**src/rtl/image_src_pkg.sv**
```systemverilog
// Shared definitions for the image_src frame generator: register map, reset
// defaults, CTRL bit positions, FSM state encoding and config/status bundles.
package image_src_pkg;

    localparam logic [13:0] ADDR_CTRL   = 14'h0000;
    localparam logic [13:0] ADDR_LEN    = 14'h0001;
    localparam logic [13:0] ADDR_SEED   = 14'h0002;
    localparam logic [13:0] ADDR_STATUS = 14'h0003;

    localparam int CTRL_START = 0;
    localparam int CTRL_MODE  = 1;

    localparam logic        MODE_RST = 1'b0;
    localparam logic [15:0] LEN_RST  = 16'h0000;
    localparam logic [31:0] SEED_RST = 32'h0000_0000;

    typedef enum logic [1:0] {
        ST_IDLE = 2'd0,
        ST_RUN  = 2'd1,
        ST_END  = 2'd2
    } state_e;

    typedef struct packed {
        logic        mode;
        logic [15:0] len;
        logic [31:0] seed;
    } cfg_t;

    typedef struct packed {
        logic        running;
        logic [15:0] frames_done;
    } status_t;

endpackage

```
**src/rtl/image_src_regs.sv**
```systemverilog
// CPU register file for image_src: CTRL/LEN/SEED/STATUS, write ack, read-valid,
// edge-triggered read latch and the START strobe.
module image_src_regs
    import image_src_pkg::*;
#(
    parameter int DW = 32
) (
    input  logic        clk,
    input  logic        rst_n,
    input  logic        reg_cpu_cs,
    input  logic [31:2] reg_cpu_addr,
    input  logic [31:0] reg_cpu_data_wr,
    output logic [31:0] reg_cpu_data_rd,
    input  logic        reg_cpu_we,
    output logic        reg_cpu_wack,
    input  logic        reg_cpu_re,
    output logic        reg_cpu_rdv,
    input  status_t     status_i,
    output cfg_t        cfg_o,
    output logic        start_o
);

    logic [13:0]   addr;
    logic          wr_en;
    logic          rd_en;
    logic          ctrl_wr;
    logic          unused_addr;

    logic          mode_q;
    logic [15:0]   len_q;
    logic [DW-1:0] seed_q;
    logic          wack_q;
    logic          rdv_q;
    logic          re_q;
    logic [31:0]   rd_q;
    logic [31:0]   rd_d;

    assign addr        = reg_cpu_addr[15:2];
    assign unused_addr = ^reg_cpu_addr[31:16];
    assign wr_en       = reg_cpu_cs & reg_cpu_we;
    assign rd_en       = reg_cpu_cs & reg_cpu_re;
    assign ctrl_wr     = wr_en && (addr == ADDR_CTRL);

    // START is decoded straight off the bus so the FSM leaves IDLE on the
    // same edge that samples the write; MODE travels with it.
    assign start_o    = ctrl_wr & reg_cpu_data_wr[CTRL_START];
    assign cfg_o.mode = ctrl_wr ? reg_cpu_data_wr[CTRL_MODE] : mode_q;
    assign cfg_o.len  = len_q;
    assign cfg_o.seed = 32'(seed_q);

    // NOTE: every variable assigned in always_comb gets a default first, so no latch is inferred.
    always_comb begin
        rd_d = '0;
        case (addr)
            ADDR_CTRL:   rd_d[CTRL_MODE] = mode_q;
            ADDR_LEN:    rd_d[15:0]      = len_q;
            ADDR_SEED:   rd_d            = 32'(seed_q);
            ADDR_STATUS: rd_d            = {status_i.frames_done, 15'd0, status_i.running};
            default:     rd_d            = '0;
        endcase
    end

    // NOTE: state is updated with non-blocking assignments only, so every register samples pre-edge values.
    always_ff @(posedge clk) begin
        if (!rst_n) begin
            mode_q <= MODE_RST;
            len_q  <= LEN_RST;
            seed_q <= SEED_RST[DW-1:0];
            wack_q <= 1'b0;
            rdv_q  <= 1'b0;
            re_q   <= 1'b0;
            rd_q   <= '0;
        end else begin
            wack_q <= wr_en;
            rdv_q  <= rd_en;
            re_q   <= reg_cpu_re;
            if (wr_en) begin
                case (addr)
                    ADDR_CTRL: mode_q <= reg_cpu_data_wr[CTRL_MODE];
                    ADDR_LEN:  len_q  <= reg_cpu_data_wr[15:0];
                    ADDR_SEED: seed_q <= reg_cpu_data_wr[DW-1:0];
                    default:   ;
                endcase
            end
            if (rd_en && !re_q) begin
                rd_q <= rd_d;
            end
        end
    end

    assign reg_cpu_wack    = wack_q;
    assign reg_cpu_rdv     = rdv_q;
    assign reg_cpu_data_rd = rd_q;

endmodule

```
**src/rtl/image_src.sv**
```systemverilog
// Image-pipe frame source: streams LEN pixel words (incrementing or constant
// from SEED) with valid/end framing and honours downstream busy.
module image_src
    import image_src_pkg::*;
#(
    parameter int DW = 32
) (
    input  logic          clk,
    input  logic          rst_n,
    output logic [DW-1:0] src_data_out,
    output logic          src_valid_out,
    output logic          src_end_out,
    input  logic          src_busy_in,
    input  logic          reg_cpu_cs,
    input  logic [31:2]   reg_cpu_addr,
    input  logic [31:0]   reg_cpu_data_wr,
    output logic [31:0]   reg_cpu_data_rd,
    input  logic          reg_cpu_we,
    output logic          reg_cpu_wack,
    input  logic          reg_cpu_re,
    output logic          reg_cpu_rdv
);

    cfg_t          cfg;
    status_t       status;
    logic          start;
    logic [DW-1:0] word;

    state_e        state_q,  state_d;
    logic [15:0]   idx_q,    idx_d;
    logic [15:0]   len_q,    len_d;
    logic [DW-1:0] seed_q,   seed_d;
    logic          mode_q,   mode_d;
    logic [15:0]   frames_q, frames_d;
    logic [DW-1:0] data_q,   data_d;
    logic          valid_q,  valid_d;
    logic          end_q,    end_d;

    image_src_regs #(.DW(DW)) u_regs (
        .clk             (clk),
        .rst_n           (rst_n),
        .reg_cpu_cs      (reg_cpu_cs),
        .reg_cpu_addr    (reg_cpu_addr),
        .reg_cpu_data_wr (reg_cpu_data_wr),
        .reg_cpu_data_rd (reg_cpu_data_rd),
        .reg_cpu_we      (reg_cpu_we),
        .reg_cpu_wack    (reg_cpu_wack),
        .reg_cpu_re      (reg_cpu_re),
        .reg_cpu_rdv     (reg_cpu_rdv),
        .status_i        (status),
        .cfg_o           (cfg),
        .start_o         (start)
    );

    assign status.running     = (state_q != ST_IDLE);
    assign status.frames_done = frames_q;

    assign word = mode_q ? seed_q : seed_q + DW'(idx_q);

    always_comb begin
        state_d  = state_q;
        idx_d    = idx_q;
        len_d    = len_q;
        seed_d   = seed_q;
        mode_d   = mode_q;
        frames_d = frames_q;
        data_d   = '0;
        valid_d  = 1'b0;
        end_d    = 1'b0;
        case (state_q)
            ST_IDLE: begin
                // The frame runs from a shadow copy so later register writes cannot disturb it.
                if (start && (cfg.len != 16'd0)) begin
                    state_d = ST_RUN;
                    idx_d   = 16'd0;
                    len_d   = cfg.len;
                    seed_d  = cfg.seed[DW-1:0];
                    mode_d  = cfg.mode;
                end
            end
            ST_RUN: begin
                if (!src_busy_in) begin
                    valid_d = 1'b1;
                    data_d  = word;
                    idx_d   = idx_q + 16'd1;
                    if (idx_q == len_q - 16'd1) begin
                        state_d = ST_END;
                    end
                end
            end
            ST_END: begin
                if (!src_busy_in) begin
                    end_d    = 1'b1;
                    frames_d = frames_q + 16'd1;
                    state_d  = ST_IDLE;
                end
            end
            default: state_d = ST_IDLE;
        endcase
    end

    // NOTE: the shadow config is reset along with the control state so a mid-frame reset leaves nothing stale.
    always_ff @(posedge clk) begin
        if (!rst_n) begin
            state_q  <= ST_IDLE;
            idx_q    <= '0;
            len_q    <= '0;
            seed_q   <= '0;
            mode_q   <= 1'b0;
            frames_q <= '0;
            data_q   <= '0;
            valid_q  <= 1'b0;
            end_q    <= 1'b0;
        end else begin
            state_q  <= state_d;
            idx_q    <= idx_d;
            len_q    <= len_d;
            seed_q   <= seed_d;
            mode_q   <= mode_d;
            frames_q <= frames_d;
            data_q   <= data_d;
            valid_q  <= valid_d;
            end_q    <= end_d;
        end
    end

    assign src_data_out  = data_q;
    assign src_valid_out = valid_q;
    assign src_end_out   = end_q;

endmodule

```
**config.mk**
```make
export PLATFORM = asap7
export DESIGN_NAME = image_src
export DESIGN_NICKNAME = d
export VERILOG_FILES = /design/src/rtl/image_src_pkg.sv /design/src/rtl/image_src_regs.sv /design/src/rtl/image_src.sv
export SDC_FILE = /design/constraint.sdc
export NUM_CORES = 1
export LEC_CHECK = 0
export ABC_AREA = 0
export BUFFER_PORTS_ARGS = -buffer_cell BUFx2_ASAP7_75t_R
export CAP_MARGIN = 30
export CORE_MARGIN = 1
export CORE_UTILIZATION = 50
export CORNER = BC
export DETAILED_ROUTE_END_ITERATION = 10
export GPL_TIMING_DRIVEN = 1
export HOLD_SLACK_MARGIN = 6.0
export PLACE_DENSITY_LB_ADDON = 0.1
export SYNTH_ARGS = -nofsm -noshare
export SYNTH_HDL_FRONTEND = slang
export SYNTH_SLANG_ARGS = --single-unit
```
**constraint.sdc**
```tcl
# times in ps, capacitances in fF
create_clock -name clk -period 349 [get_ports clk]
set_input_delay 17.45 -clock clk [delete_from_list [all_inputs] [get_ports clk]]
set_output_delay 17.45 -clock clk [all_outputs]
set_load 0.5 [all_outputs]
```
**asap7_excerpts/config.mk**
```make
# From asap7/config.mk (excerpt)
# A value set with ?= is a default, which the design's own settings replace.
export DONT_USE_CELLS          = *x1p*_ASAP7* *xp*_ASAP7*
export DONT_USE_CELLS          += SDF* ICG*
export IO_PLACER_H             ?= M4
export IO_PLACER_V             ?= M5
export MIN_ROUTING_LAYER       ?= M2
export MIN_CLK_ROUTING_LAYER   ?= M4
export MAX_ROUTING_LAYER       ?= M7
```
**asap7_excerpts/tech.lef**
```lef
# From asap7/lef/asap7_tech_1x_201209.lef (excerpt)
LAYER M2
  TYPE ROUTING ;
  DIRECTION HORIZONTAL ;
  WIDTH 0.018 ;
  PITCH 0.045 0.036 ;
END M2
LAYER M3
  TYPE ROUTING ;
  DIRECTION VERTICAL ;
  PITCH 0.036 ;
  WIDTH 0.018 ;
END M3
LAYER M4
  TYPE ROUTING ;
  DIRECTION HORIZONTAL ;
  PITCH 0.048 ;
  WIDTH 0.024 ;
END M4
LAYER M5
  TYPE ROUTING ;
  DIRECTION VERTICAL ;
  PITCH 0.048 ;
  WIDTH 0.024 ;
END M5
LAYER M6
  TYPE ROUTING ;
  DIRECTION HORIZONTAL ;
  PITCH 0.064 ;
  WIDTH 0.032 ;
END M6
LAYER M7
  TYPE ROUTING ;
  DIRECTION VERTICAL ;
  PITCH 0.064 ;
  WIDTH 0.032 ;
  TYPE ROUTING ;
  DIRECTION VERTICAL ;
END M7
# From asap7/lef/asap7sc7p5t_28_R_1x_220121a.lef (excerpt)
SITE asap7sc7p5t
  CLASS CORE ;
  SIZE 0.054 BY 0.270 ;
END asap7sc7p5t
```
**asap7_excerpts/setRC.tcl**
```tcl
# From asap7/setRC.tcl (excerpt)
# kohm/um and fF/um, for estimates until the routed wires are extracted.
set_layer_rc -layer M2 -resistance 4.62311E-02 -capacitance 1.84542E-01
set_layer_rc -layer M3 -resistance 3.63251E-02 -capacitance 1.53955E-01
set_layer_rc -layer M4 -resistance 2.03083E-02 -capacitance 1.89434E-01
set_layer_rc -layer M5 -resistance 1.93005E-02 -capacitance 1.71593E-01
set_layer_rc -layer M6 -resistance 1.18619E-02 -capacitance 1.76146E-01
set_layer_rc -layer M7 -resistance 1.25311E-02 -capacitance 1.47030E-01
set_wire_rc -signal -resistance 3.23151E-02 -capacitance 1.73323E-01
set_wire_rc -clock -resistance 5.13971E-02 -capacitance 1.44549E-01
```
**asap7_excerpts/cells.lib**
```liberty
/* Parts of the Liberty data used for synthesis and timing (excerpt, values as in the source). It
   holds, for a selection of cell families, the type with the most total area after synthesis (run
   1). It also covers part of the worst setup path after layout (run 1). Delay tables are given for
   some arcs of that path, cut to the rows and columns near its slews and loads. All files have the
   units and conditions of the first. Other cells, attributes and tables are omitted. */
/* asap7/lib/NLDM/asap7sc7p5t_INVBUF_RVT_FF_nldm_220122.lib.gz */
library (asap7sc7p5t_INVBUF_RVT_FF_nldm_211120) {
  delay_model : table_lookup;
  capacitive_load_unit (1,ff);
  leakage_power_unit : "1pW";
  time_unit : "1ps";
  voltage_unit : "1V";
  nom_temperature : 0;
  nom_voltage : 0.77;
  operating_conditions (PVT_0P77V_0C) {
    process : 1;
    temperature : 0;
    voltage : 0.77;
  }
  cell (BUFx2_ASAP7_75t_R) {
    area : 0.0729;
    leakage_power () {
      value : 86.9786;
    }
    pin (Y) {
      direction : output;
      function : "A";
    }
    pin (A) {
      direction : input;
      capacitance : 0.577042;
    }
  }
  cell (INVx1_ASAP7_75t_R) {
    area : 0.04374;
    leakage_power () {
      value : 32.6162;
    }
    pin (Y) {
      direction : output;
      function : "!A";
    }
    pin (A) {
      direction : input;
      capacitance : 0.683716;
    }
  }
}
/* asap7/lib/NLDM/asap7sc7p5t_OA_RVT_FF_nldm_211120.lib.gz */
library (asap7sc7p5t_OA_RVT_FF_nldm_211120) {
  cell (OA211x2_ASAP7_75t_R) {
    area : 0.11664;
    leakage_power () {
      value : 109.87;
    }
    pin (Y) {
      direction : output;
      function : "(A1 * B * C) + (A2 * B * C)";
    }
    pin (A1) {
      direction : input;
      capacitance : 0.541166;
    }
    pin (A2) {
      direction : input;
      capacitance : 0.570419;
    }
    pin (B) {
      direction : input;
      capacitance : 0.437017;
    }
    pin (C) {
      direction : input;
      capacitance : 0.447261;
    }
  }
}
/* asap7/lib/NLDM/asap7sc7p5t_SIMPLE_RVT_FF_nldm_211120.lib.gz */
library (asap7sc7p5t_SIMPLE_RVT_FF_nldm_250407) {
  lu_table_template (delay_template_7x7) {
    variable_1 : input_net_transition;
    variable_2 : total_output_net_capacitance;
  }
  cell (AND2x2_ASAP7_75t_R) {
    area : 0.08748;
    pin (Y) {
      direction : output;
      function : "(A * B)";
      timing () {
        related_pin : "B";
        timing_sense : positive_unate;
        timing_type : combinational;
        cell_rise (delay_template_7x7) {
          index_1 ("5, 10, 20");
          index_2 ("1.44, 2.88");
          values ( \
            "14.5526, 17.064", \
            "16.0074, 18.5079", \
            "18.674, 21.1732" \
          );
        }
      }
    }
    pin (A) {
      direction : input;
      capacitance : 0.565527;
    }
    pin (B) {
      direction : input;
      capacitance : 0.577011;
    }
  }
  cell (NAND2x1_ASAP7_75t_R) {
    area : 0.08748;
    cell_leakage_power : 73.0228;
    leakage_power () {
      value : 73.0228;
    }
    pin (Y) {
      direction : output;
      function : "(!A) + (!B)";
    }
    pin (A) {
      direction : input;
      capacitance : 1.07898;
    }
    pin (B) {
      direction : input;
      capacitance : 1.08055;
    }
  }
  cell (OR3x1_ASAP7_75t_R) {
    area : 0.08748;
    pin (Y) {
      direction : output;
      function : "(A) + (B) + (C)";
      timing () {
        related_pin : "A";
        timing_sense : positive_unate;
        timing_type : combinational;
        cell_fall (delay_template_7x7) {
          index_1 ("10, 20, 40, 80");
          index_2 ("0.72, 1.44, 2.88");
          values ( \
            "19.2306, 21.7854, 26.045", \
            "22.079, 24.6317, 28.8915", \
            "26.5332, 29.1725, 33.542", \
            "33.1559, 35.8486, 40.2492" \
          );
        }
      }
    }
    pin (A) {
      direction : input;
      capacitance : 0.653695;
    }
    pin (B) {
      direction : input;
      capacitance : 0.613187;
    }
    pin (C) {
      direction : input;
      capacitance : 0.646268;
    }
  }
  cell (XOR2x2_ASAP7_75t_R) {
    area : 0.16038;
    pin (Y) {
      direction : output;
      function : "(A * !B) + (!A * B)";
      timing () {
        related_pin : "B";
        timing_sense : non_unate;
        timing_type : combinational;
        cell_rise (delay_template_7x7) {
          index_1 ("10, 20");
          index_2 ("1.44, 2.88, 5.76");
          values ( \
            "25.3921, 28.0178, 32.4869", \
            "28.3523, 30.9757, 35.4471" \
          );
        }
      }
    }
    pin (A) {
      direction : input;
      capacitance : 0.995826;
    }
    pin (B) {
      direction : input;
      capacitance : 1.08174;
    }
  }
}
/* asap7/lib/NLDM/asap7sc7p5t_SEQ_RVT_FF_nldm_220123.lib */
library (asap7sc7p5t_SEQ_RVT_FF_nldm_220123) {
  lu_table_template (delay_template_7x7) {
    variable_1 : input_net_transition;
    variable_2 : total_output_net_capacitance;
  }
  cell (DFFHQNx1_ASAP7_75t_R) {
    area : 0.2916;
    leakage_power () {
      value : 150.698;
    }
    pin (QN) {
      direction : output;
      function : "IQN";
      timing () {
        related_pin : "CLK";
        timing_sense : non_unate;
        timing_type : rising_edge;
        cell_fall (delay_template_7x7) {
          index_1 ("10, 20");
          index_2 ("1.44, 2.88, 5.76");
          values ( \
            "37.3171, 43.095, 51.954", \
            "40.0331, 45.8049, 54.6668" \
          );
        }
      }
    }
    pin (CLK) {
      direction : input;
      capacitance : 0.52201;
    }
    pin (D) {
      direction : input;
      capacitance : 0.62135;
    }
    ff (IQN,IQNN) {
      clocked_on : "CLK";
      next_state : "!D";
    }
  }
}
```
* Yosys cells after proc, flatten, opt, wreduce, memory -nomap -nowiden
Index checks and enable logic that the tools add are counted.
** Storage, ports and cells
- Bits in registers :: 201
- Input port bits :: 68
- Output and inout port bits :: 68
- Word-level logic and storage cells :: 70
** Operators by class
- $add $sub $neg :: 4
- Equality and inequality tests :: 10
- Mux-type cells :: 15
- Bitwise operators :: 6
- Reductions and logical operators :: 19
** Operator list (number)
- $pmux W16 S2 :: 2
- $add A16 B1 Y16 const B :: 2
- $add A32 B16 Y32 :: 1
- $mux W16 :: 2
- $mux W32 :: 1
- $eq A14 B2 Y1 const B :: 2
- $pmux W14 S2 :: 1
- $eq A16 B16 Y1 :: 1
- $reduce_bool A16 Y1 :: 1
- $sub A16 B1 Y16 const B :: 1
- $eq A14 B1 Y1 const B :: 1
- $logic_not A14 Y1 :: 1
- $reduce_and A2 Y1 :: 7
- $mux W2 :: 4
- $ne A2 B2 Y1 const B :: 4
- $pmux W1 S3 :: 2
- $pmux W2 S3 :: 1
- $reduce_and A4 Y1 :: 1
- $reduce_bool A2 Y1 :: 2
- $and A1 B1 Y1 :: 3
- $logic_and A1 B1 Y1 :: 3
- $not A1 Y1 :: 3
- $reduce_and A3 Y1 :: 1
- $reduce_or A3 Y1 :: 1
- 5 further kinds :: 6

* Longest topological paths before layout
Gate-level depths: netlist (run 1).
- Depth in word-level cells :: 6
- Depth in mapped cells :: 12
- Gate-level depth less buffers :: 10

* Modules after synthesis
From an unflattened synthesis (run 1), not the netlist that was laid out.
** Unflattened totals
- Cell total of the unflattened synthesis :: 1221
- Area, all modules :: 156.283 sq um
** By module, submodules not included
- image_src :: instances 1, cells each 788, area an instance 100.515 sq um, sequential area each 34.117 sq um
- image_src_regs :: instances 1, cells each 433, area an instance 55.768 sq um, sequential area each 24.494 sq um

* Worst setup path after synthesis (run 1)
OpenSTA, ideal clock, no wires.
- Path type :: reg2reg
- Start :: register frames_q[0]
- End :: register frames_q[15]
- Setup time :: 15.0 ps
- Data arrival time :: 288.8 ps
- Required time :: 334.0 ps
- Path slack :: 45.1 ps
- Stages on the path, launching flop included :: 9
- Path buffers :: 0
- Clock period less this slack :: 303.9 ps
- Cell sequence :: DFFHQNx1 > OR3x1 > OR5x1 > OR5x1 > OR4x2 > OR3x2 > OR3x2 > XOR2x2 > AND2x2
** Between the ends
- Cells in the longest elaborated chain, start to end :: 1
** Ends and longest elaborated chain
- from (decl) :: RTL line image_src.sv:34 : logic [15:0] frames_q, frames_d;
- from (signal assigned) :: RTL line image_src.sv:120 : frames_q <= frames_d;
- $add A16 B1 Y16 :: RTL line image_src.sv:94 : frames_d = frames_q + 16'd1;
No other way between the ends.
A chain may end at the register's enable or synchronous reset.

* Worst setup path after layout (run 1)
Ends and elaborated chain as after synthesis.

* Cells and area after synthesis (run 1), for the excerpt's cell types
** Instances and area
- DFFHQNx1 :: number 201, total area 58.612 sq um
- OA211x2 :: number 135, total area 15.746 sq um
- NAND2x1 :: number 115, total area 10.060 sq um
- BUFx2 :: number 102, total area 7.436 sq um
- INVx1 :: number 154, total area 6.736 sq um
- XOR2x2 :: number 19, total area 3.047 sq um
- AND2x2 :: number 32, total area 2.799 sq um
- OR3x1 :: number 32, total area 2.799 sq um
- types not in the excerpt (28) :: number 422, total area 46.714 sq um
- total :: number 1212, total area 153.950 sq um

* Slew, load and delay along the final worst setup path (run 1)
Loads are pin plus wire capacitance. Wire resistance can move a delay away from a plain table lookup.
** Launch
- Path type :: reg2reg
- Launch clock arrival :: 71.2 ps
** Arcs
- DFFHQNx1 :: timing arc CLK -> QN, transitions rise -> fall, input wire delay 0.0 ps, input transition 12.4 ps, load capacitance 4.66 fF, arc delay 49.0 ps, arrival at the output 120.2 ps
- OR3x1 :: timing arc A -> Y, transitions fall -> fall, input wire delay 0.4 ps, input transition 35.0 ps, load capacitance 1.28 fF, arc delay 27.4 ps, arrival at the output 148.1 ps
- OR5x1 :: timing arc E -> Y, transitions fall -> fall, input wire delay 0.1 ps, input transition 11.9 ps, load capacitance 4.56 fF, arc delay 45.5 ps, arrival at the output 193.6 ps
- OR5x1 :: timing arc E -> Y, transitions fall -> fall, input wire delay 0.8 ps, input transition 33.1 ps, load capacitance 4.05 fF, arc delay 46.9 ps, arrival at the output 241.4 ps
- OR4x2 :: timing arc D -> Y, transitions fall -> fall, input wire delay 0.4 ps, input transition 29.8 ps, load capacitance 3.08 fF, arc delay 38.8 ps, arrival at the output 280.6 ps
- OR3x2 :: timing arc C -> Y, transitions fall -> fall, input wire delay 0.1 ps, input transition 16.7 ps, load capacitance 4.16 fF, arc delay 31.2 ps, arrival at the output 311.8 ps
- OR3x2 :: timing arc C -> Y, transitions fall -> fall, input wire delay 0.6 ps, input transition 18.4 ps, load capacitance 1.78 fF, arc delay 27.4 ps, arrival at the output 339.9 ps
- XOR2x2 :: timing arc B -> Y, transitions fall -> rise, input wire delay 0.1 ps, input transition 11.4 ps, load capacitance 0.60 fF, arc delay 24.3 ps, arrival at the output 364.3 ps
- AND2x2 :: timing arc B -> Y, transitions rise -> rise, input wire delay 0.0 ps, input transition 6.5 ps, load capacitance 0.66 fF, arc delay 13.6 ps, arrival at the output 377.9 ps
** End of the path
- Data arrival time :: 378.0 ps
- Required time :: 413.6 ps
- Path slack :: 35.7 ps

==> results of run 1 <==
==> cells by family (layout without fill, tap and decap cells) <==
family | after synthesis | count (layout)
AND/OR/NAND/NOR | 344 | 344
XOR/XNOR | 57 | 57
flip-flops | 201 | 201
buffers and inverters | 256 | 501
adder cells (fa/ha/maj) | 11 | 11
AO/OA/AOI/OAI | 343 | 343
==> area by class of cell <==
class                   count  area, sq um
repair buffers            304        22.64
fillers                  1621        122.9
clock buffers              43        6.517
flip-flops and latches    201        58.61
well taps                 128        3.732
multi-input cells         755        81.18
inverters                 154        6.736
==> layer usage <==
layer | up-vias | share of wire (%) | GRT usage (%)
M7 | - | 0 | 0
M6 | 0 | 0 | 0
M5 | 0 | 2.5 | 1.807
M4 | 78 | 8.9 | 2.636
M3 | 579 | 46 | 18.57
M2 | 6066 | 43 | 24.45
M1 | 4625 | - | -
==> worst max-delay path: stages, from the launching register on <==
cell and delay (ps):
DFFHQNx1 49, OR3x1 27, OR5x1 45, OR5x1 47, OR4x2 39, OR3x2 31, OR3x2 27, XOR2x2 24
AND2x2 14
==> report_power, final <==
group / switching, uW / leakage [uW] / internal [uW]
clock network: 315 / 0.00552 / 465
logic: 48.9 / 0.0836 / 61.6
registers: 2.55 / 0.0331 / 880
total: 367 / 0.122 / 1410
==> sequential cells by signal (all words and copies together) (netlist names), 2 cells and up <==
register,cells
frames_q,16
idx_q,16
len_q,16
seed_q,32
src_data_out,32
state_q,2
u_regs.len_q,16
u_regs.reg_cpu_data_rd,32
u_regs.seed_q,32
==> path summary, 6_finish.rpt <==
kind,startpoint,end,slack (ps),depth (start not counted)
worst min register to register,frames_q[12]$_SDFFE_PN0P_,frames_q[12]$_SDFFE_PN0P_,49,2
worst min-delay path,reg_cpu_cs,u_regs.reg_cpu_wack$_SDFF_PN0_,10,6
worst max register to register,frames_q[0]$_SDFFE_PN0P_,frames_q[15]$_SDFFE_PN0P_,36,8
worst max-delay path,frames_q[0]$_SDFFE_PN0P_,frames_q[15]$_SDFFE_PN0P_,36,8
==> stage by stage <==
stage	cells	area [sq um]	util [%]	hold slack [ps]
after floorplan	1212	154.0	-	16.91
after global placement	1374	160.7	53.14	31.96
after detailed placement	1374	160.7	53.14	32.11
after CTS	1584	179.3	59.32	6.313
after global routing	1585	179.4	59.35	6.964
final	1585	179.4	59.35	10.50
==> layout by cell type (no fill, tap or decap), drive strengths merged, types with 32 or more instances in the layout <==
master,instances
DFFHQN,201
OR3,36
OA211,135
OA21,65
XNOR2,38
AND3,66
INV,154
AND2,32
AO21,65
NAND2,115
BUF,347
==> summary.md, run 1 <==
| Metric | Value |
|---|---|
| Post-synth ARST share | 0% |
| Max Fclk | 3.192 GHz |
| Worst slew margin | 43.80% |
| Pre-CTS setup slack | 31.43 ps |
| Tightest Hold Check Type | input port to flip-flop |
| Gpl congestion | 0.5389 |
| Post-detail-place hpwl | 2165 um |
| P_leak | 0.1223 uW |
| Grt ovf | 0 |
| Period Utilization, post-route | around nine tenths |
| Critical path class | flip-flop to flip-flop |
| Actual slew at the worst max-slew pin | 179.8 ps |
| Unique cell type count in the Yosys netlist | 36 |
| Hold buffer count at cts | approximately 170 |
| Clock skew | 6.027 ps |
| Num Clock Sinks | 201 |
| Ys Warns | 1 |
| Post-synthesis xor/xnor area fraction | 5.938% |
| Worst Path Required | about 410 ps |
| PostCTS Resize Cnt | 0 |
| Die area | 382.1 sq um |
| PortBufs | 119 |
| Residual DRC | 0 |
| Total power | ~1800 uW |
| Skew-Pair Late Insertion Delay | 72 ps |
| Wire length on M2 | about 1400 um |
| Data arrival, critical path | 378 ps |
| RSZ-0062 raised after global routing | no |
| MaxCap Viol Count | 0 |
| ANT cells | 0 |
| Critical path fanouts, max | 5 |
| Num CTS Buffers | 24 |
| Ys flop type | DFFHQNx1 |
| Largest family of logic cells by synthesized area | compound AO/OA/AOI/OAI gates |
| Wire length on M4 | 284 um |
| Longest Clk Path Bufs | 3 |
| Synth top area share | 38.07% |
| Setup Total Neg Slack | 0 ps |
| Ranking of synthesized cells by area | DFFHQNx1 (38%), OA211x2 (10%), NAND2x1 (6.5%), BUFx2 (4.8%), INVx1 (4.4%) |
| Area leader, netlist | DFFHQNx1 |
| WL/cell | 2.008 um |
| Register area share after synthesis | 38.07% |
| Vias | 11350 |
| First-pass GRT wire length | 4955 um |
| Max VDD drop | 0.002835 V |
| Crit path capture type | flip-flop |
| Routed length on M3 | 1449 um |
| Final setup violation count | 0 |
| Synthesized area per cell | roughly 0.13 sq um |
| Setup crit start kind | flip-flop |
| Adder-cell area share of the yosys netlist | 0.9849% |
| Starting Density | 50.92% |
| Top-count cell post-synth | DFFHQNx1 |
| # IOs | 136 |
| Routed WL | 3183 um |
| Rows | 64 |
| P&R area growth vs syn | 16.54% |
| DR vias/cell | 7.160 |
| Simple logic cell fraction of the synthesized area | between 20% and 30% |
| Die height | 19.55 um |
| Minimum clock period after layout | 313.3 ps |
| Die boundary width | 19.55 um |
| Syn_nets | between 1000 and 1500 |
| Status | finished, final reports clean |
| Complex-gate fraction of the synthesized area | 25.13% |
| Largest net degree at the start of global routing | slightly above 80 |
| Vias in the first global route | 10120 |
| Fin nets | roughly 1500 |
| Clk pin slew, worst setup/hold paths | about 13 ps |
| Drt pass-1 iters | 4 |
| CTS tree | built |
| Syn Inst Count | between 1000 and 1500 |
| H-tree depth | 1 |
| Syn Std Cell Area | 154.0 sq um |
| CTS root buf | BUFx4 |
| Routed Antenna Nets | 0 |
| Post-synth top cells | DFFHQNx1 (201), INVx1 (154), OA211x2 (135) |
| Layout cell share with drive strength beyond 1 | 46.33% |
| Post-CTS Setup Inserts | 0 |
| DR iter-0 viols | about 340 |
| Gr usage total | 9.738% |
| Power Density | 9885 nW/um^2 |
| Core area | ~300 sq um |
| Worst Slack Setup Final | between 30 and 40 ps |
| Yosys reg bits | 201 |
| Fin. Hold Viols | 0 |
| Max Transition Viols Final | 0 |
(Power assumes the default switching activity.)
==> inputs of run 2 (changes only) <==
BUFFER_PORTS_ARGS = unset   (was -buffer_cell BUFx2_ASAP7_75t_R)
DONT_BUFFER_PORTS = 1   (was unset)
==> summary.md, run 2 (synthesized netlist as in run 1, its figures left out) <==
| Metric | Value |
|---|---|
| Minimum clock period after layout | 303.2 ps |
| Power Density | 10070 nW/um^2 |
| Fillers | 1607 |
| Clk pin slew, worst setup/hold paths | 12 ps |
| RSZ-0062 raised after global routing | no |
| Status | finished, final reports clean |
| Critical path fanouts, max | 5 |
| Setup Total Neg Slack | 0 ps |
| Critical path class | flip-flop to flip-flop |
| Gpl congestion | 0.5482 |
| Commonest non-fill, non-tap cell in the layout | BUFx2 |
| Setup crit start kind | flip-flop |
| CTS root buf | BUFx4 |
| Post-detail-place hpwl | about 2100 um |
| DR vias/cell | 7.398 |
| Max Fclk | 3.299 GHz |
| Combinational power share | between 5 and 6% |
| Residual DRC | 0 |
| Actual slew at the worst max-slew pin | 210.3 ps |
| Sequential Power Share | 50.5% |
| Gr usage total | 9.751% |
| Num Clock Sinks | 201 |
| Die height | approximately 20 um |
| Num CTS Buffers | 24 |
| Vias | ~11000 |
| Die area | roughly 380 sq um |
| Tightest Hold Check Type | input port to flip-flop |
| Sw Ratio | 20.91% |
| WL/cell | 2.114 um |
| Most frequent cells in the layout | BUFx2 (214), DFFHQNx1 (201), INVx1 (154) |
| Die boundary width | 19.55 um |
| Area occupied by multi-input gates | a little over 80 sq um |
| Internal power | 1382 uW |
| Routed WL | 3181 um |
| Longest Clk Path Bufs | 3 |
| Data arrival, critical path | 367 ps |
| PortBufs | 0 |
| Starting Density | 50.92% |
| First-pass GRT wire length | between 4000 and 5000 um |
| # IOs | 136 |
| Post-CTS Setup Inserts | 0 |
| Final setup violation count | 0 |
| Hold buffer count at cts | 209 |
| Instance area at placement | 151.6 sq um |
| Max Transition Viols Final | 0 |
| P_leak | 0.1182 uW |
| Layout cell share with drive strength beyond 1 | 43.21% |
| Psw | 365.4 uW |
| MaxCap Viol Count | 0 |
| Post-route design area | about 170 sq um |
| P&R area growth vs syn | 12.66% |
| Clock skew | 5.213 ps |
| Worst slew margin | roughly 34% |
| Rows | 64 |
| Period Utilization, post-route | about 87% |
| Skew-Pair Late Insertion Delay | 72 ps |
| H-tree depth | 1 |
| Crit path capture type | flip-flop |
| Worst Reg-to-Reg Cells | 8 |
| Register area | 58.61 sq um |
| Fin. Hold Viols | 0 |
| Drt pass-1 iters | 4 |
| Worst Path Required | 413 ps |
| CTS tree | built |
| Max VDD drop | 0.002638 V |
| Clk network pwr share | 44.3% |
| ANT cells | 0 |
| Grt ovf | 0 |
| Vias in the first global route | 9952 |
| Core area | 302.3 sq um |
| Final Util | 57.37% |
| DR iter-0 viols | 322 |
| Routed Antenna Nets | 0 |
| Fin nets | 1429 |
| Worst hold stages | 3 |
| Total power | 1747 uW |
| Largest net degree at the start of global routing | about 170 |
## run 2: cell count changes in the layout (fill, tap and decap cells not counted), sizes merged
| cell | before | now |
|---|---|---|
| BUF | 347 | 264 |
| INV | 154 | 157 |
## run 2: power by group through the flow
| stage | logic, uW | clock network [uW] | registers [uW] |
|---|---|---|---|
| floorplan | 50.0 | 0 | 910 |
| global placement | 39.0 | 0 | 910 |
| detailed placement | 38.9 | 0 | 910 |
| CTS | 89.3 | 782 | 883 |
| global route | 94.5 | 809 | 882 |
| finish | 90.6 | 774 | 883 |
## run 2: worst max-delay path, cell delays in order (launching register included)
cell	delay, ps
DFFHQNx1	48
OR3x1	28
OR5x1	37
OR5x1	45
OR4x2	39
OR3x2	31
OR3x2	27
XOR2x2	24
AND2x2	14
## run 2: final timing paths
check	from	end	slack (ps)
max reg2reg	frames_q[0]$_SDFFE_PN0P_	frames_q[15]$_SDFFE_PN0P_	46
min	rst_n	frames_q[6]$_SDFFE_PN0P_	13
min reg2reg	frames_q[12]$_SDFFE_PN0P_	frames_q[12]$_SDFFE_PN0P_	49
max	frames_q[0]$_SDFFE_PN0P_	frames_q[15]$_SDFFE_PN0P_	46
## run 2: area by class of cell
cell class	instances	area share, %
multi-input cells	755	46.81
clock inverters	3	0.1261
repair buffers	224	9.633
flip-flops and latches	201	33.79
clock buffers	40	3.606
well taps	128	2.152
inverters	154	3.884
## run 2: metal layers
metal  vias to the layer above  global-route usage, %  wire [um]
M3                         588                  18.02       1401
M2                        6000                  25.15       1399
M6                           0                      0          0
M7                           -                      0          0
M1                        4465                      -          -
M5                           0                  1.764         88
M4                          81                  2.656        291
## run 2: metrics by stage
step	cells	setup slack (ps)	hold WS, ps
floorplan	1212	45.12	16.91
global placement	1253	36.22	17.38
finish	1505	45.84	13.12
global route	1505	40.97	9.759
detailed placement	1253	33.59	17.48
CTS	1505	47.72	9.885
==> inputs of run 3 (changes only) <==
CORE_ASPECT_RATIO = 1.4   (was unset)
==> summary.md, run 3 (synthesized netlist as in run 1, its figures left out) <==
| Metric | Value |
|---|---|
| Minimum clock period after layout | 314.0 ps |
| Vias in the first global route | 10160 |
| P_leak | 0.1171 uW |
| Setup crit start kind | flip-flop |
| RSZ-0062 raised after global routing | no |
| Post-detail-place hpwl | roughly 2200 um |
| Worst slew margin | a little over two fifths |
| FF-to-FF setup slack | 35 ps |
| GR Util M4 | 2.636% |
| Grt peak-use layer | M2 |
| CTS root buf | BUFx4 |
| Die height | 22.76 um |
| Critical path class | flip-flop to flip-flop |
| Data arrival, critical path | 375 ps |
| Skew-Pair Late Insertion Delay | 71 ps |
| Fin Hold WS | 12.00 ps |
| Grt ovf | 0 |
| Final setup violation count | 0 |
| Clk pin slew, worst setup/hold paths | about 13 ps |
| Crit path capture type | flip-flop |
| PortBufs | 0 |
| Max Fclk | about 3.2 GHz |
| Commonest non-fill, non-tap cell in the layout | BUFx2 |
| Tightest Hold Check Type | input port to flip-flop |
| CTS tree | built |
| Status | finished, final reports clean |
| Actual slew at the worst max-slew pin | approximately 180 ps |
| Fin nets | approximately 1400 |
| DR vias/cell | approximately 7.3 |
| WL/cell | 2.134 um |
| Largest net degree at the start of global routing | 166 |
| R2R Path Start | frames_q[0]$_SDFFE_PN0P_ |
| Worst Path Required | 410 ps |
| Rows | 76 |
| Most frequent cells in the layout | BUFx2 (220), DFFHQNx1 (201), INVx1 (154) |
| Longest Clk Path Bufs | 3 |
| Starting Density | 50.71% |
| Worst Reg-to-Reg Cells | 8 |
| Hold EP | u_regs.reg_cpu_data_rd[1]$_SDFFE_PN0P_ |
| Gpl congestion | around 0.58 |
| Layout cell share with drive strength beyond 1 | about 43% |
| GRT M2 Usage | 23.05% |
| Clock skew | 5.536 ps |
| Num Clock Sinks | 201 |
| Num CTS Buffers | 23 |
| P&R area growth vs syn | 12.35% |
| Period Utilization, post-route | 89.96% |
| Fin. Hold Viols | 0 |
| DR iter-0 viols | 354 |
| Worst hold stages | 5 |
| # IOs | between 100 and 150 |
| Die area | 383.0 sq um |
| Grt M3 use | 21.33% |
| HP Start | reg_cpu_addr[5] |
| Max VDD drop | 0.003284 V |
| Routed Antenna Nets | 0 |
| ANT cells | 0 |
| Drt pass-1 iters | 4 |
| Power Density | 9370 nW/um^2 |
| Wire length on M2 | between 1000 and 1500 um |
| Max Transition Viols Final | 0 |
| Core area | 303.6 sq um |
| Gr usage total | 10.11% |
| Wire length on M4 | 267 um |
| Vias | 11140 |
| First-pass GRT wire length | between 5000 and 6000 um |
| Worst R2R End | frames_q[15]$_SDFFE_PN0P_ |
| MaxCap Viol Count | 0 |
| Routed WL | 3257 um |
| Die boundary width | ~17 um |
| H-tree depth | 1 |
| Residual DRC | 0 |
| Critical path fanouts, max | 5 |
| Setup Total Neg Slack | 0 ps |
| Routed length on M3 | 1617 um |
run 3: cell count changes in the layout (fill, tap and decap cells not counted):
| cell | previous run | this run |
|---|---|---|
| BUFx12 | 3 | 0 |
| BUFx2 | 214 | 220 |
| BUFx24 | 1 | 0 |
| BUFx4f | 6 | 4 |
| BUFx6f | 1 | 2 |
| BUFx8 | 22 | 21 |
| INVx3 | 3 | 0 |
run 3: layer usage:
metal | part of all wire (%) | vias up
M7 | 0 | -
M5 | 2.5 | 0
M3 | 50 | 573
M1 | - | 4463
M4 | 8.2 | 91
M2 | 40 | 6009
M6 | 0 | 0
run 3: cell type report:
type	count	area (sq um)
Inverter	154	6.736
Tap cell	152	4.432
Timing Repair Buffer	226	16.93
Multi-Input combinational cell	755	81.18
Clock buffer	38	5.074
Sequential cell	201	58.61
Fill cell	1579	130.7
run 3: repair_timing:
item / CTS / global route
hold buffers: 209 / 1
setup buffers: 0 / 0
endpoints found under the hold margin: 170 / 1
run 3: through the flow:
step                power [uW]  setup slack (ps)  std cells  util [%]  instance area [sq um]
finish                    1621             35.04       1526     56.97                  173.0
floorplan                960.1             45.12       1212         -                  154.0
CTS                       1628             38.02       1525     56.94                  172.9
detailed placement       949.3             34.19       1278     50.22                  152.5
global route              1661             28.68       1526     56.97                  173.0
global placement         949.4             34.94       1278     50.22                  152.5
run 3: power breakdown:
group | internal (uW) | leakage, uW | switching (uW)
combinational | 47.2 | 0.0799 | 43.5
clock | 346 | 0.00410 | 301
sequential | 881 | 0.0331 | 2.60
run 3: worst max-delay path by stage:
stage                             start  slack [ps]  depth (start not counted)                        end
3_5_place_dp   frames_q[0]$_SDFFE_PN0P_          34                          8  frames_q[15]$_SDFFE_PN0P_
6_report       frames_q[0]$_SDFFE_PN0P_          35                          8  frames_q[15]$_SDFFE_PN0P_
2_1_floorplan  frames_q[0]$_SDFFE_PN0P_          45                          8  frames_q[15]$_SDFFE_PN0P_
3_3_place_gp   frames_q[0]$_SDFFE_PN0P_          35                          8  frames_q[15]$_SDFFE_PN0P_
4_1_cts        frames_q[0]$_SDFFE_PN0P_          38                          8  frames_q[15]$_SDFFE_PN0P_
5_1_grt        frames_q[0]$_SDFFE_PN0P_          29                          8  frames_q[15]$_SDFFE_PN0P_
run 3: worst max-delay path, cell delays in order (launching register included):
cell and delay, ps:
DFFHQNx1 48, OR3x1 27, OR5x1 45, OR5x1 48
OR4x2 39, OR3x2 31, OR3x2 27, XOR2x2 24
AND2x2 14
